[src/rtl/gpio_pkg.sv]
// rtl/gpio_pkg.sv - register map, register-select decode and APB constants for apb_gpio_ctrl
package gpio_pkg;

    localparam logic [7:0] OFF_DATA_OUT   = 8'h00;
    localparam logic [7:0] OFF_DIR        = 8'h04;
    localparam logic [7:0] OFF_DATA_IN    = 8'h08;
    localparam logic [7:0] OFF_INT_EN     = 8'h0C;
    localparam logic [7:0] OFF_INT_TYPE   = 8'h10;
    localparam logic [7:0] OFF_INT_POL    = 8'h14;
    localparam logic [7:0] OFF_INT_STATUS = 8'h18;
    localparam logic [7:0] OFF_OUT_SET    = 8'h1C;
    localparam logic [7:0] OFF_OUT_CLR    = 8'h20;

    localparam logic PREADY_VAL = 1'b1;

    typedef enum logic [3:0] {
        SEL_DATA_OUT,
        SEL_DIR,
        SEL_DATA_IN,
        SEL_INT_EN,
        SEL_INT_TYPE,
        SEL_INT_POL,
        SEL_INT_STATUS,
        SEL_OUT_SET,
        SEL_OUT_CLR,
        SEL_NONE
    } reg_sel_e;

    // Unaligned offsets fall through to SEL_NONE, which the top treats as an error.
    function automatic reg_sel_e decode_sel(input logic [7:0] off);
        case (off)
            OFF_DATA_OUT:   return SEL_DATA_OUT;
            OFF_DIR:        return SEL_DIR;
            OFF_DATA_IN:    return SEL_DATA_IN;
            OFF_INT_EN:     return SEL_INT_EN;
            OFF_INT_TYPE:   return SEL_INT_TYPE;
            OFF_INT_POL:    return SEL_INT_POL;
            OFF_INT_STATUS: return SEL_INT_STATUS;
            OFF_OUT_SET:    return SEL_OUT_SET;
            OFF_OUT_CLR:    return SEL_OUT_CLR;
            default:        return SEL_NONE;
        endcase
    endfunction

endpackage

[src/rtl/gpio_sync_edge.sv]
// rtl/gpio_sync_edge.sv - pin synchroniser, edge history, prime counter and per-pin event detection
module gpio_sync_edge
    import gpio_pkg::*;
#(
    parameter int NUM_PINS    = 32,
    parameter int SYNC_STAGES = 2
) (
    input  logic                clk_i,
    input  logic                rst_i,
    input  logic [NUM_PINS-1:0] pins_i,
    input  logic [NUM_PINS-1:0] int_type_i,
    input  logic [NUM_PINS-1:0] int_pol_i,
    output logic [NUM_PINS-1:0] sync_o,
    output logic [NUM_PINS-1:0] event_o
);

    localparam int PRIME_MAX = SYNC_STAGES + 1;
    localparam int CNT_W     = $clog2(PRIME_MAX + 1);

    logic [NUM_PINS-1:0] stage_q [SYNC_STAGES];
    logic [NUM_PINS-1:0] prev_q;
    logic [CNT_W-1:0]    prime_q;
    logic [CNT_W-1:0]    prime_d;
    logic                primed;
    logic [NUM_PINS-1:0] edge_ev;
    logic [NUM_PINS-1:0] level_ev;

    assign primed  = (prime_q == CNT_W'(PRIME_MAX));
    assign prime_d = primed ? prime_q : prime_q + CNT_W'(1);

    always_ff @(posedge clk_i) begin
        if (rst_i) begin
            for (int s = 0; s < SYNC_STAGES; s++) begin
                stage_q[s] <= '0;
            end
            prev_q  <= '0;
            prime_q <= '0;
        end else begin
            stage_q[0] <= pins_i;
            for (int s = 1; s < SYNC_STAGES; s++) begin
                stage_q[s] <= stage_q[s-1];
            end
            prev_q  <= stage_q[SYNC_STAGES-1];
            prime_q <= prime_d;
        end
    end

    assign sync_o = stage_q[SYNC_STAGES-1];

    // Edges are masked until the synchroniser and history flop hold real pin values.
    assign edge_ev  = (int_pol_i & sync_o & ~prev_q) | (~int_pol_i & ~sync_o & prev_q);
    assign level_ev = (int_pol_i & sync_o) | (~int_pol_i & ~sync_o);
    assign event_o  = (int_type_i & edge_ev & {NUM_PINS{primed}}) | (~int_type_i & level_ev);

endmodule

[src/rtl/apb_gpio_ctrl.sv]
// rtl/apb_gpio_ctrl.sv - APB GPIO controller: register file, atomic set/clear, W1C status and irq
module apb_gpio_ctrl
    import gpio_pkg::*;
#(
    parameter int NUM_PINS    = 32,
    parameter int DATA_WIDTH  = 32,
    parameter int ADDR_WIDTH  = 8,
    parameter int SYNC_STAGES = 2
) (
    input  logic                    PCLK,
    input  logic                    PRESET,
    input  logic                    PSELx,
    input  logic                    PENABLE,
    input  logic                    PWRITE,
    input  logic [ADDR_WIDTH-1:0]   PADDR,
    input  logic [DATA_WIDTH-1:0]   PWDATA,
    input  logic [DATA_WIDTH/8-1:0] PSTRB,
    output logic [DATA_WIDTH-1:0]   PRDATA,
    output logic                    PREADY,
    output logic                    PSLVERR,
    input  logic [NUM_PINS-1:0]     gpio_in,
    output logic [NUM_PINS-1:0]     gpio_out,
    output logic [NUM_PINS-1:0]     gpio_oe,
    output logic                    irq
);

    logic                  access;
    logic                  err;
    logic                  wr_en;
    reg_sel_e              sel;
    logic [DATA_WIDTH-1:0] byte_mask;
    logic [NUM_PINS-1:0]   keep;
    logic [NUM_PINS-1:0]   wbits;
    logic [NUM_PINS-1:0]   w1c;
    logic [NUM_PINS-1:0]   sync_pins;
    logic [NUM_PINS-1:0]   events;
    logic [NUM_PINS-1:0]   rd_pins;

    logic [NUM_PINS-1:0] data_out_q, data_out_d;
    logic [NUM_PINS-1:0] dir_q, dir_d;
    logic [NUM_PINS-1:0] int_en_q, int_en_d;
    logic [NUM_PINS-1:0] int_type_q, int_type_d;
    logic [NUM_PINS-1:0] int_pol_q, int_pol_d;
    logic [NUM_PINS-1:0] int_status_q, int_status_d;
    logic                irq_q, irq_d;

    gpio_sync_edge #(
        .NUM_PINS    (NUM_PINS),
        .SYNC_STAGES (SYNC_STAGES)
    ) u_sync_edge (
        .clk_i      (PCLK),
        .rst_i      (PRESET),
        .pins_i     (gpio_in),
        .int_type_i (int_type_q),
        .int_pol_i  (int_pol_q),
        .sync_o     (sync_pins),
        .event_o    (events)
    );

    assign access = PSELx & PENABLE;
    assign sel    = (PADDR <= ADDR_WIDTH'(OFF_OUT_CLR)) ? decode_sel(PADDR[7:0]) : SEL_NONE;
    assign err    = access & ((sel == SEL_NONE) | (PWRITE & (sel == SEL_DATA_IN)));
    assign wr_en  = access & PWRITE & ~err;

    always_comb begin
        byte_mask = '0;
        for (int i = 0; i < DATA_WIDTH / 8; i++) begin
            byte_mask[8*i +: 8] = {8{PSTRB[i]}};
        end
    end

    assign keep  = byte_mask[NUM_PINS-1:0];
    assign wbits = PWDATA[NUM_PINS-1:0] & keep;

    always_comb begin
        data_out_d = data_out_q;
        dir_d      = dir_q;
        int_en_d   = int_en_q;
        int_type_d = int_type_q;
        int_pol_d  = int_pol_q;
        w1c        = '0;
        if (wr_en) begin
            case (sel)
                SEL_DATA_OUT:   data_out_d = (data_out_q & ~keep) | wbits;
                SEL_DIR:        dir_d      = (dir_q & ~keep) | wbits;
                SEL_INT_EN:     int_en_d   = (int_en_q & ~keep) | wbits;
                SEL_INT_TYPE:   int_type_d = (int_type_q & ~keep) | wbits;
                SEL_INT_POL:    int_pol_d  = (int_pol_q & ~keep) | wbits;
                SEL_INT_STATUS: w1c        = wbits;
                SEL_OUT_SET:    data_out_d = data_out_q | wbits;
                SEL_OUT_CLR:    data_out_d = data_out_q & ~wbits;
                default:        ;
            endcase
        end
        // A fresh event beats a simultaneous W1C of the same bit.
        int_status_d = (int_status_q & ~w1c) | events;
        irq_d        = |(int_status_q & int_en_q);
    end

    always_ff @(posedge PCLK) begin
        if (PRESET) begin
            data_out_q   <= '0;
            dir_q        <= '0;
            int_en_q     <= '0;
            int_type_q   <= '0;
            int_pol_q    <= '0;
            int_status_q <= '0;
            irq_q        <= 1'b0;
        end else begin
            data_out_q   <= data_out_d;
            dir_q        <= dir_d;
            int_en_q     <= int_en_d;
            int_type_q   <= int_type_d;
            int_pol_q    <= int_pol_d;
            int_status_q <= int_status_d;
            irq_q        <= irq_d;
        end
    end

    always_comb begin
        rd_pins = '0;
        case (sel)
            SEL_DATA_OUT:   rd_pins = data_out_q;
            SEL_DIR:        rd_pins = dir_q;
            SEL_DATA_IN:    rd_pins = sync_pins;
            SEL_INT_EN:     rd_pins = int_en_q;
            SEL_INT_TYPE:   rd_pins = int_type_q;
            SEL_INT_POL:    rd_pins = int_pol_q;
            SEL_INT_STATUS: rd_pins = int_status_q;
            default:        rd_pins = '0;
        endcase
        PRDATA = '0;
        if (access && !err) begin
            PRDATA[NUM_PINS-1:0] = rd_pins;
        end
    end

    assign PSLVERR  = err;
    assign PREADY   = PREADY_VAL;
    assign gpio_out = data_out_q;
    assign gpio_oe  = dir_q;
    assign irq      = irq_q;

endmodule

[config.mk]
export PLATFORM = asap7
export DESIGN_NAME = apb_gpio_ctrl
export DESIGN_NICKNAME = d
export VERILOG_FILES = /design/src/rtl/gpio_pkg.sv /design/src/rtl/gpio_sync_edge.sv /design/src/rtl/apb_gpio_ctrl.sv
export SDC_FILE = /design/constraint.sdc
export NUM_CORES = 1
export LEC_CHECK = 0
export ABC_AREA = 1
export BUFFER_PORTS_ARGS = -buffer_cell BUFx3_ASAP7_75t_R
export CAP_MARGIN = 20
export CORE_MARGIN = 1
export CORE_UTILIZATION = 50
export CORNER = BC
export DETAILED_ROUTE_END_ITERATION = 6
export PLACE_DENSITY = 0.71
export SLEW_MARGIN = 30
export SYNTH_ARGS = -nofsm -noshare
export SYNTH_HDL_FRONTEND = slang
export SYNTH_SLANG_ARGS = --single-unit
[constraint.sdc]
# times in ps, capacitances in fF
create_clock -name PCLK -period 220 [get_ports PCLK]
set_input_delay 11 -clock PCLK [delete_from_list [all_inputs] [get_ports PCLK]]
set_output_delay 11 -clock PCLK [all_outputs]
set_load 1 [all_outputs]
==> results.yml, run 1 <==
run_status:
  status: "finished clean"
drt:
  drtIter0Drc: 365
  num_vias: 20059
  route.detailed.drc: 0
  drt-vias-per-instance: 7.74
  dr.pass1.iters: 4
  wl_um: 6800
  wl_per_cell_um: 2.63
  antenna_left: 0
logic_synthesis:
  ys_seq_elements: 291
  yosys-top-cells-count: "291 x DFFHQNx1, 250 x INVx1, 237 x AOI21x1, 231 x OAI21x1, 152 x NOR2x1"
  synth_area_per_cell_um2: 0.128
  ys_async_sr_fraction_pct: 0
  synth_comb_area_leader: "compound AO/OA/AOI/OAI gates"
  synthSimpleGateAreaFrac_pct: 23.9
  synth_compound_area_share_pct: 32.7
  synth_nets: 2035
  netlist-cell-type-count: 35
  synth_fa_ha_area_share_pct: 0
  yosysTopAreaCell: "DFFHQNx1"
  ys.flop_type: "DFFHQNx1"
  syn_inst: 1954
  synth_area_leaders: "DFFHQNx1 34%, AOI21x1 11%, OAI21x1 11%, NAND3x1 8.6%, NOR2x1 5.3%"
  synth_warnings: 1
  yosysSeqAreaShare_pct: 33.8
  syn_area_um2: 251
  yosysMostFrequentCell: "DFFHQNx1"
  synth.top_cell.area_share_pct: 33.8
  synth-xor-area-share_pct: 0
clocking:
  cts.sinks: 291
  cts.htree.levels: 1
  cts_root_buf: "BUFx8"
  clockBufferDepth: 3
  cts_tree: "built"
  path_clk_slew_ps: 14
  cts-buffers-inserted: 17
  clkLatencyLatePin_ps: 68
setup_path:
  r2r-end: "irq"
  worst-setup-path-type: "in -> out"
  cp_max_fo: 6
  startpoint: "PADDR[0]"
  ff2ff_path_depth: 4
  setup.worst_path.end: "PRDATA[18]"
  worst_setup_path_end_kind: "output port"
  cp-start-kind: "input pin"
  cp.required_ps: 209
  arrival_ps: 205
  rrSetupSlack_ps: 74
  timing.rr.start: "int_status_q[17]"
pwr:
  p_per_area_nw_per_um2: 13700
  power.leakage_nw: 201
  vdd.ir_drop.worst_v: 0.00634
cells_and_area:
  final_cells: 2590
  nNetsFinal: 2497
  syn_to_final_growth_pct: 20.8
  n_antenna_cell: 0
  final_layout_size_suffix_gt1_share_pct: 35.7
  postLayoutCoreUtil_pct: 61.2
timing:
  slew_viol_final: 0
  finalHoldViolCount: 0
  period_minus_slack_ps: 216
  rsz0062_at_grt: "false"
  clock.fmax_ghz: 4.64
  clock_skew_ps: 6.71
  setup_viol: 0
  max_slew_margin_pct: 49.3
  finalCritPeriodShare_pct: 98.0
  worst_slew_pin_slew_ps: 162
global_route:
  grt_pass1_wl_um: 10100
  grt_pass1_vias: 18190
  grt_remaining_overflow: 0
  grt_usage_pct: 13.7
  grt_max_degree: 42
floorplan:
  core_area_um2: 495
  die_h_um: 24.4
  boundaryPins: 180
  chipWidth_um: 24.4
  initial_utilization_pct: 50.7
  rows: 82
  dieArea_um2: 595
placed_design:
  finalWeightedCongestion: 0.598
  hpwl_um: 4770
  port-buffer-count: 178
  dp.cells: 2263
flow_run:
  drv.max_cap_violation_count: 0
min_path:
  hold_class: "in -> reg"
what timing repair did:
action	CTS	global route
gates resized for setup	1	7
setup buffers	0	3
pin swaps	0	1
endpoints found under the setup margin	1	19
endpoints found under the hold margin	213	3
hold buffers	292	3
cloned	0	0
per-layer routing:
layer / track usage, % / vias up / routed length [µm]
M2: 31.2 / 11051 / 2360
M4: 2.41 / 187 / 772
M1: - / 7437 / -
M5: 2.80 / 4 / 221
M7: 0 / - / 0
M6: 0 / 0 / 4
M3: 29.7 / 1380 / 3450
stage by stage:
stage               TNS, ps  area (µm²)  hold WS (ps)  setup slack [ps]  total power [mW]
floorplan                 0         251          13.2              10.2              2.43
global placement      -58.3         274          24.0             -4.52              2.51
detailed placement     -159         274          24.0             -6.62              2.51
CTS                       0         302        0.0490              2.49              4.15
global route              0         303         0.277             0.557              4.22
finish                    0         303          1.92              4.48              4.15
cells by family (layout without fill, tap and decap cells):
group                  count (synthesis)  after routing
buffers and inverters                425            897
AO/OA/AOI/OAI                        692            692
other                                  1              1
flip-flops                           291            291
AND/OR/NAND/NOR                      545            545
how the worst min path moves through the flow:
stage,from,endpoint,slack (ps),depth (start not counted)
3_5_place_dp,gpio_in[30],u_sync_edge.stage_q[0][30],24,2
3_3_place_gp,gpio_in[5],u_sync_edge.stage_q[0][5],24,2
4_1_cts,gpio_in[20],u_sync_edge.stage_q[0][20],0.05,6
6_report,gpio_in[29],u_sync_edge.stage_q[0][29],2,6
5_1_grt,gpio_in[18],u_sync_edge.stage_q[0][18],0.3,6
2_1_floorplan,gpio_in[0],u_sync_edge.stage_q[0][0],13,1
registers in the layout (all words and copies together), names as in the netlist:
signal and cells:
gpio_out 32, irq 1, int_type_q 32, int_pol_q 32, u_sync_edge.prev_q 32, u_sync_edge.stage_q 64
int_status_q 32, u_sync_edge.prime_q 2, int_en_q 32, gpio_oe 32
cells in the final DEF (no fill, tap or decap), types with 5 or more instances in the layout:
master and count:
AO32x1 7, OA211x2 66, AND2x2 83, OAI22x1 37
INVx1 249, AOI211x1 9, AOI21x1 237, AO21x1 34
BUFx3 266, OA21x2 37, OAI21x1 231, NOR3x1 19
NOR2x2 8, OA22x2 6, NAND2x2 7, NAND2x1 87
AOI22x1 16, BUFx2 298, AO22x1 8, NOR2x1 152
BUFx16f 14, BUFx6f 52, AND4x1 5, NAND3x1 133
AND3x1 39, DFFHQNx1 291
critical path: stages:
cell and delay, ps:
BUFx3 11, NOR2x2 13, BUFx3 21, AND3x2 26, AND4x2 33, BUFx6f 19, BUFx3 16, AOI211x1 15
AOI21x1 15, BUFx3 16
cell type report:
cell class	count	area, µm²
Multi-Input combinational cell	1237	142
Timing Repair Buffer	615	52.7
Fill cell	2536	192
Tie cell	1	0.0437
Clock inverter	3	0.467
Inverter	253	11.1
Clock buffer	26	6.69
Tap cell	164	4.78
Sequential cell	291	84.9
power breakdown:
group	internal (mW)	leakage, nW	switching (mW)
sequential	2.02	47.3	0.0337
clock	0.853	6.75	0.744
combinational	0.216	147	0.283
No activity file was read; power rests on OpenSTA's default activity.
==> inputs of run 2 (changes only) <==
--- a/config.mk
+++ b/config.mk
@@ -6,9 +6,10 @@
 export NUM_CORES = 1
 export LEC_CHECK = 0
 export ABC_AREA = 1
+export ABC_CLOCK_PERIOD_IN_PS = 220
 export BUFFER_PORTS_ARGS = -buffer_cell BUFx3_ASAP7_75t_R
 export CAP_MARGIN = 20
-export CORE_MARGIN = 1
+export CORE_MARGIN = 2
 export CORE_UTILIZATION = 50
 export CORNER = BC
 export DETAILED_ROUTE_END_ITERATION = 6
==> constraint.sdc (replaced) <==
# times in ps, capacitances in fF
create_clock -name PCLK -period 220 [get_ports PCLK]
set_input_delay 11 -clock PCLK [delete_from_list [all_inputs] [get_ports PCLK]]
set_output_delay 11 -clock PCLK [all_outputs]
set_load 2 [all_outputs]
==> results.yml, run 2 (synthesis gave the netlist of run 1 again) <==
drt:
  routed-wl-m4_um: 853
  wl_um: 7050
  wl_m3_um: 3550
  num_vias: 19846
  wl_per_cell_um: 2.76
  route.detailed.drc: 0
  antenna_left: 0
  drt-vias-per-instance: 7.76
  drtIter0Drc: 356
  m2Wirelength_um: 2450
  dr.pass1.iters: 4
clocking:
  clockBufferDepth: 3
  cts.htree.levels: 1
  cts-buffers-inserted: 17
  path_clk_slew_ps: 14
  cts_root_buf: "BUFx8"
  cts.sinks: 291
  cts_tree: "built"
  clkLatencyLatePin_ps: 67
floorplan:
  rows: 82
  core_area_um2: 494
  dieArea_um2: 697
  die_h_um: 26.4
  initial_utilization_pct: 50.8
  boundaryPins: 180
  chipWidth_um: 26.4
pwr:
  power.leakage_nw: 197
  vdd.ir_drop.worst_v: 0.00743
  p_per_area_nw_per_um2: 13600
timing:
  finalCritPeriodShare_pct: 98.7
  setup_viol: 0
  finalHoldViolCount: 0
  slew_viol_final: 0
  clock.fmax_ghz: 4.61
  clock_skew_ps: 5.78
  worst_slew_pin_slew_ps: 150
  period_minus_slack_ps: 217
  rsz0062_at_grt: "true"
  max_slew_margin_pct: 53.1
  setup_ws_ps: 2.85
flow_run:
  drv.max_cap_violation_count: 0
setup_path:
  cp_num_buf_inv: 4
  cp.required_ps: 209
  cp_max_fo: 18
  crit_slowest_cell: "AND2x2"
  critPathTopFamily: "simple AND/OR/NAND/NOR gates"
  cp-start-kind: "input pin"
  arrival_ps: 206
  worst-setup-path-type: "in -> out"
  path_cells: "BUFx3 -> NOR2x2 -> NAND2x1 -> BUFx6f -> NOR2x1 -> BUFx6f -> AND2x2 -> AOI211x1 -> AND3x1 -> AOI21x1 -> BUFx3"
  worst_setup_path_end_kind: "output port"
  slowest_delay_ps: 26
cells_and_area:
  nNetsFinal: 2467
  n_antenna_cell: 0
  syn_to_final_growth_pct: 19.3
  max_flop_register: "u_sync_edge.stage_q"
  final_common_cell: "BUFx2"
  final_cell_mix: "295 x BUFx2, 291 x DFFHQNx1, 247 x INVx1, 246 x BUFx3, 237 x AOI21x1"
  largest_reg_flops: 64
  final_layout_size_suffix_gt1_share_pct: 34.8
  final_cells: 2557
global_route:
  grt_remaining_overflow: 0
  grt_pass1_wl_um: 10500
  grt_pass1_vias: 17930
  grt_usage_pct: 11.8
  grt_max_degree: 49
run_status:
  status: "finished clean"
placed_design:
  dp.cells: 2237
  place_ws_ps: -3.35
  hpwl_um: 4900
  finalWeightedCongestion: 0.603
  port-buffer-count: 178
min_path:
  hold_class: "in -> reg"
-- run 2: report_power, final --
group,total [mW],internal (mW),switching (mW),leakage [nW]
Sequential,2.06,2.02,0.0343,47.3
Clock,1.52,0.797,0.725,6.25
Combinational,0.495,0.213,0.282,143
-- run 2: routing by layer --
metal / GRT usage, % / share of wire [%]
M2: 26.5 / 35
M3: 25.3 / 50
M4: 3.11 / 12
M5: 2.11 / 2.7
M6: 0 / 0.028
M7: 0 / 0
-- run 2: final cells by class --
| type | count | area (µm²) |
|---|---|---|
| clock buffer | 24 | 6.25 |
| clock inverter | 2 | 0.146 |
| multi-input combinational | 1237 | 142 |
| sequential | 291 | 84.9 |
| fill | 2574 | 194 |
| tap | 164 | 4.78 |
| inverter | 253 | 11.2 |
| timing repair buffer | 585 | 49.8 |
| tie | 1 | 0.0437 |
-- run 2: stage by stage --
step	instance area [µm²]	hold slack [ps]	total power [mW]	utilization, %	TNS, ps
floorplan	251	13.2	2.43	-	0
global placement	271	24.0	2.51	54.9	-20.7
detailed placement	271	24.0	2.51	54.9	-52.1
CTS	299	0.0342	4.07	60.5	0
global route	299	0.160	4.15	60.6	-0.918
finish	299	3.38	4.07	60.6	0
-- run 2: repair_timing --
item,in CTS,in global routing
setup endpoints to repair,4,15
pin swaps,1,3
setup buffers,0,2
hold buffers,290,2
hold endpoints to repair,256,2
gates resized for setup,2,8
-- run 2: worst paths after layout --
kind / depth (start not counted) / startpoint / slack [ps] / endpoint
setup / recovery: 11 / PADDR[0] / 3 / PRDATA[27]
hold / removal: 6 / gpio_in[7] / 3 / u_sync_edge.stage_q[0][7]
setup reg to reg: 4 / int_status_q[17] / 73 / irq
hold reg to reg: 1 / u_sync_edge.stage_q[0][19] / 30 / u_sync_edge.stage_q[0][51]
-- run 2: worst min-delay path, cell delays in order --
cell and delay (ps):
BUFx2 10, BUFx2 12, BUFx3 11, BUFx2 12, AND2x2 12, BUFx2 12
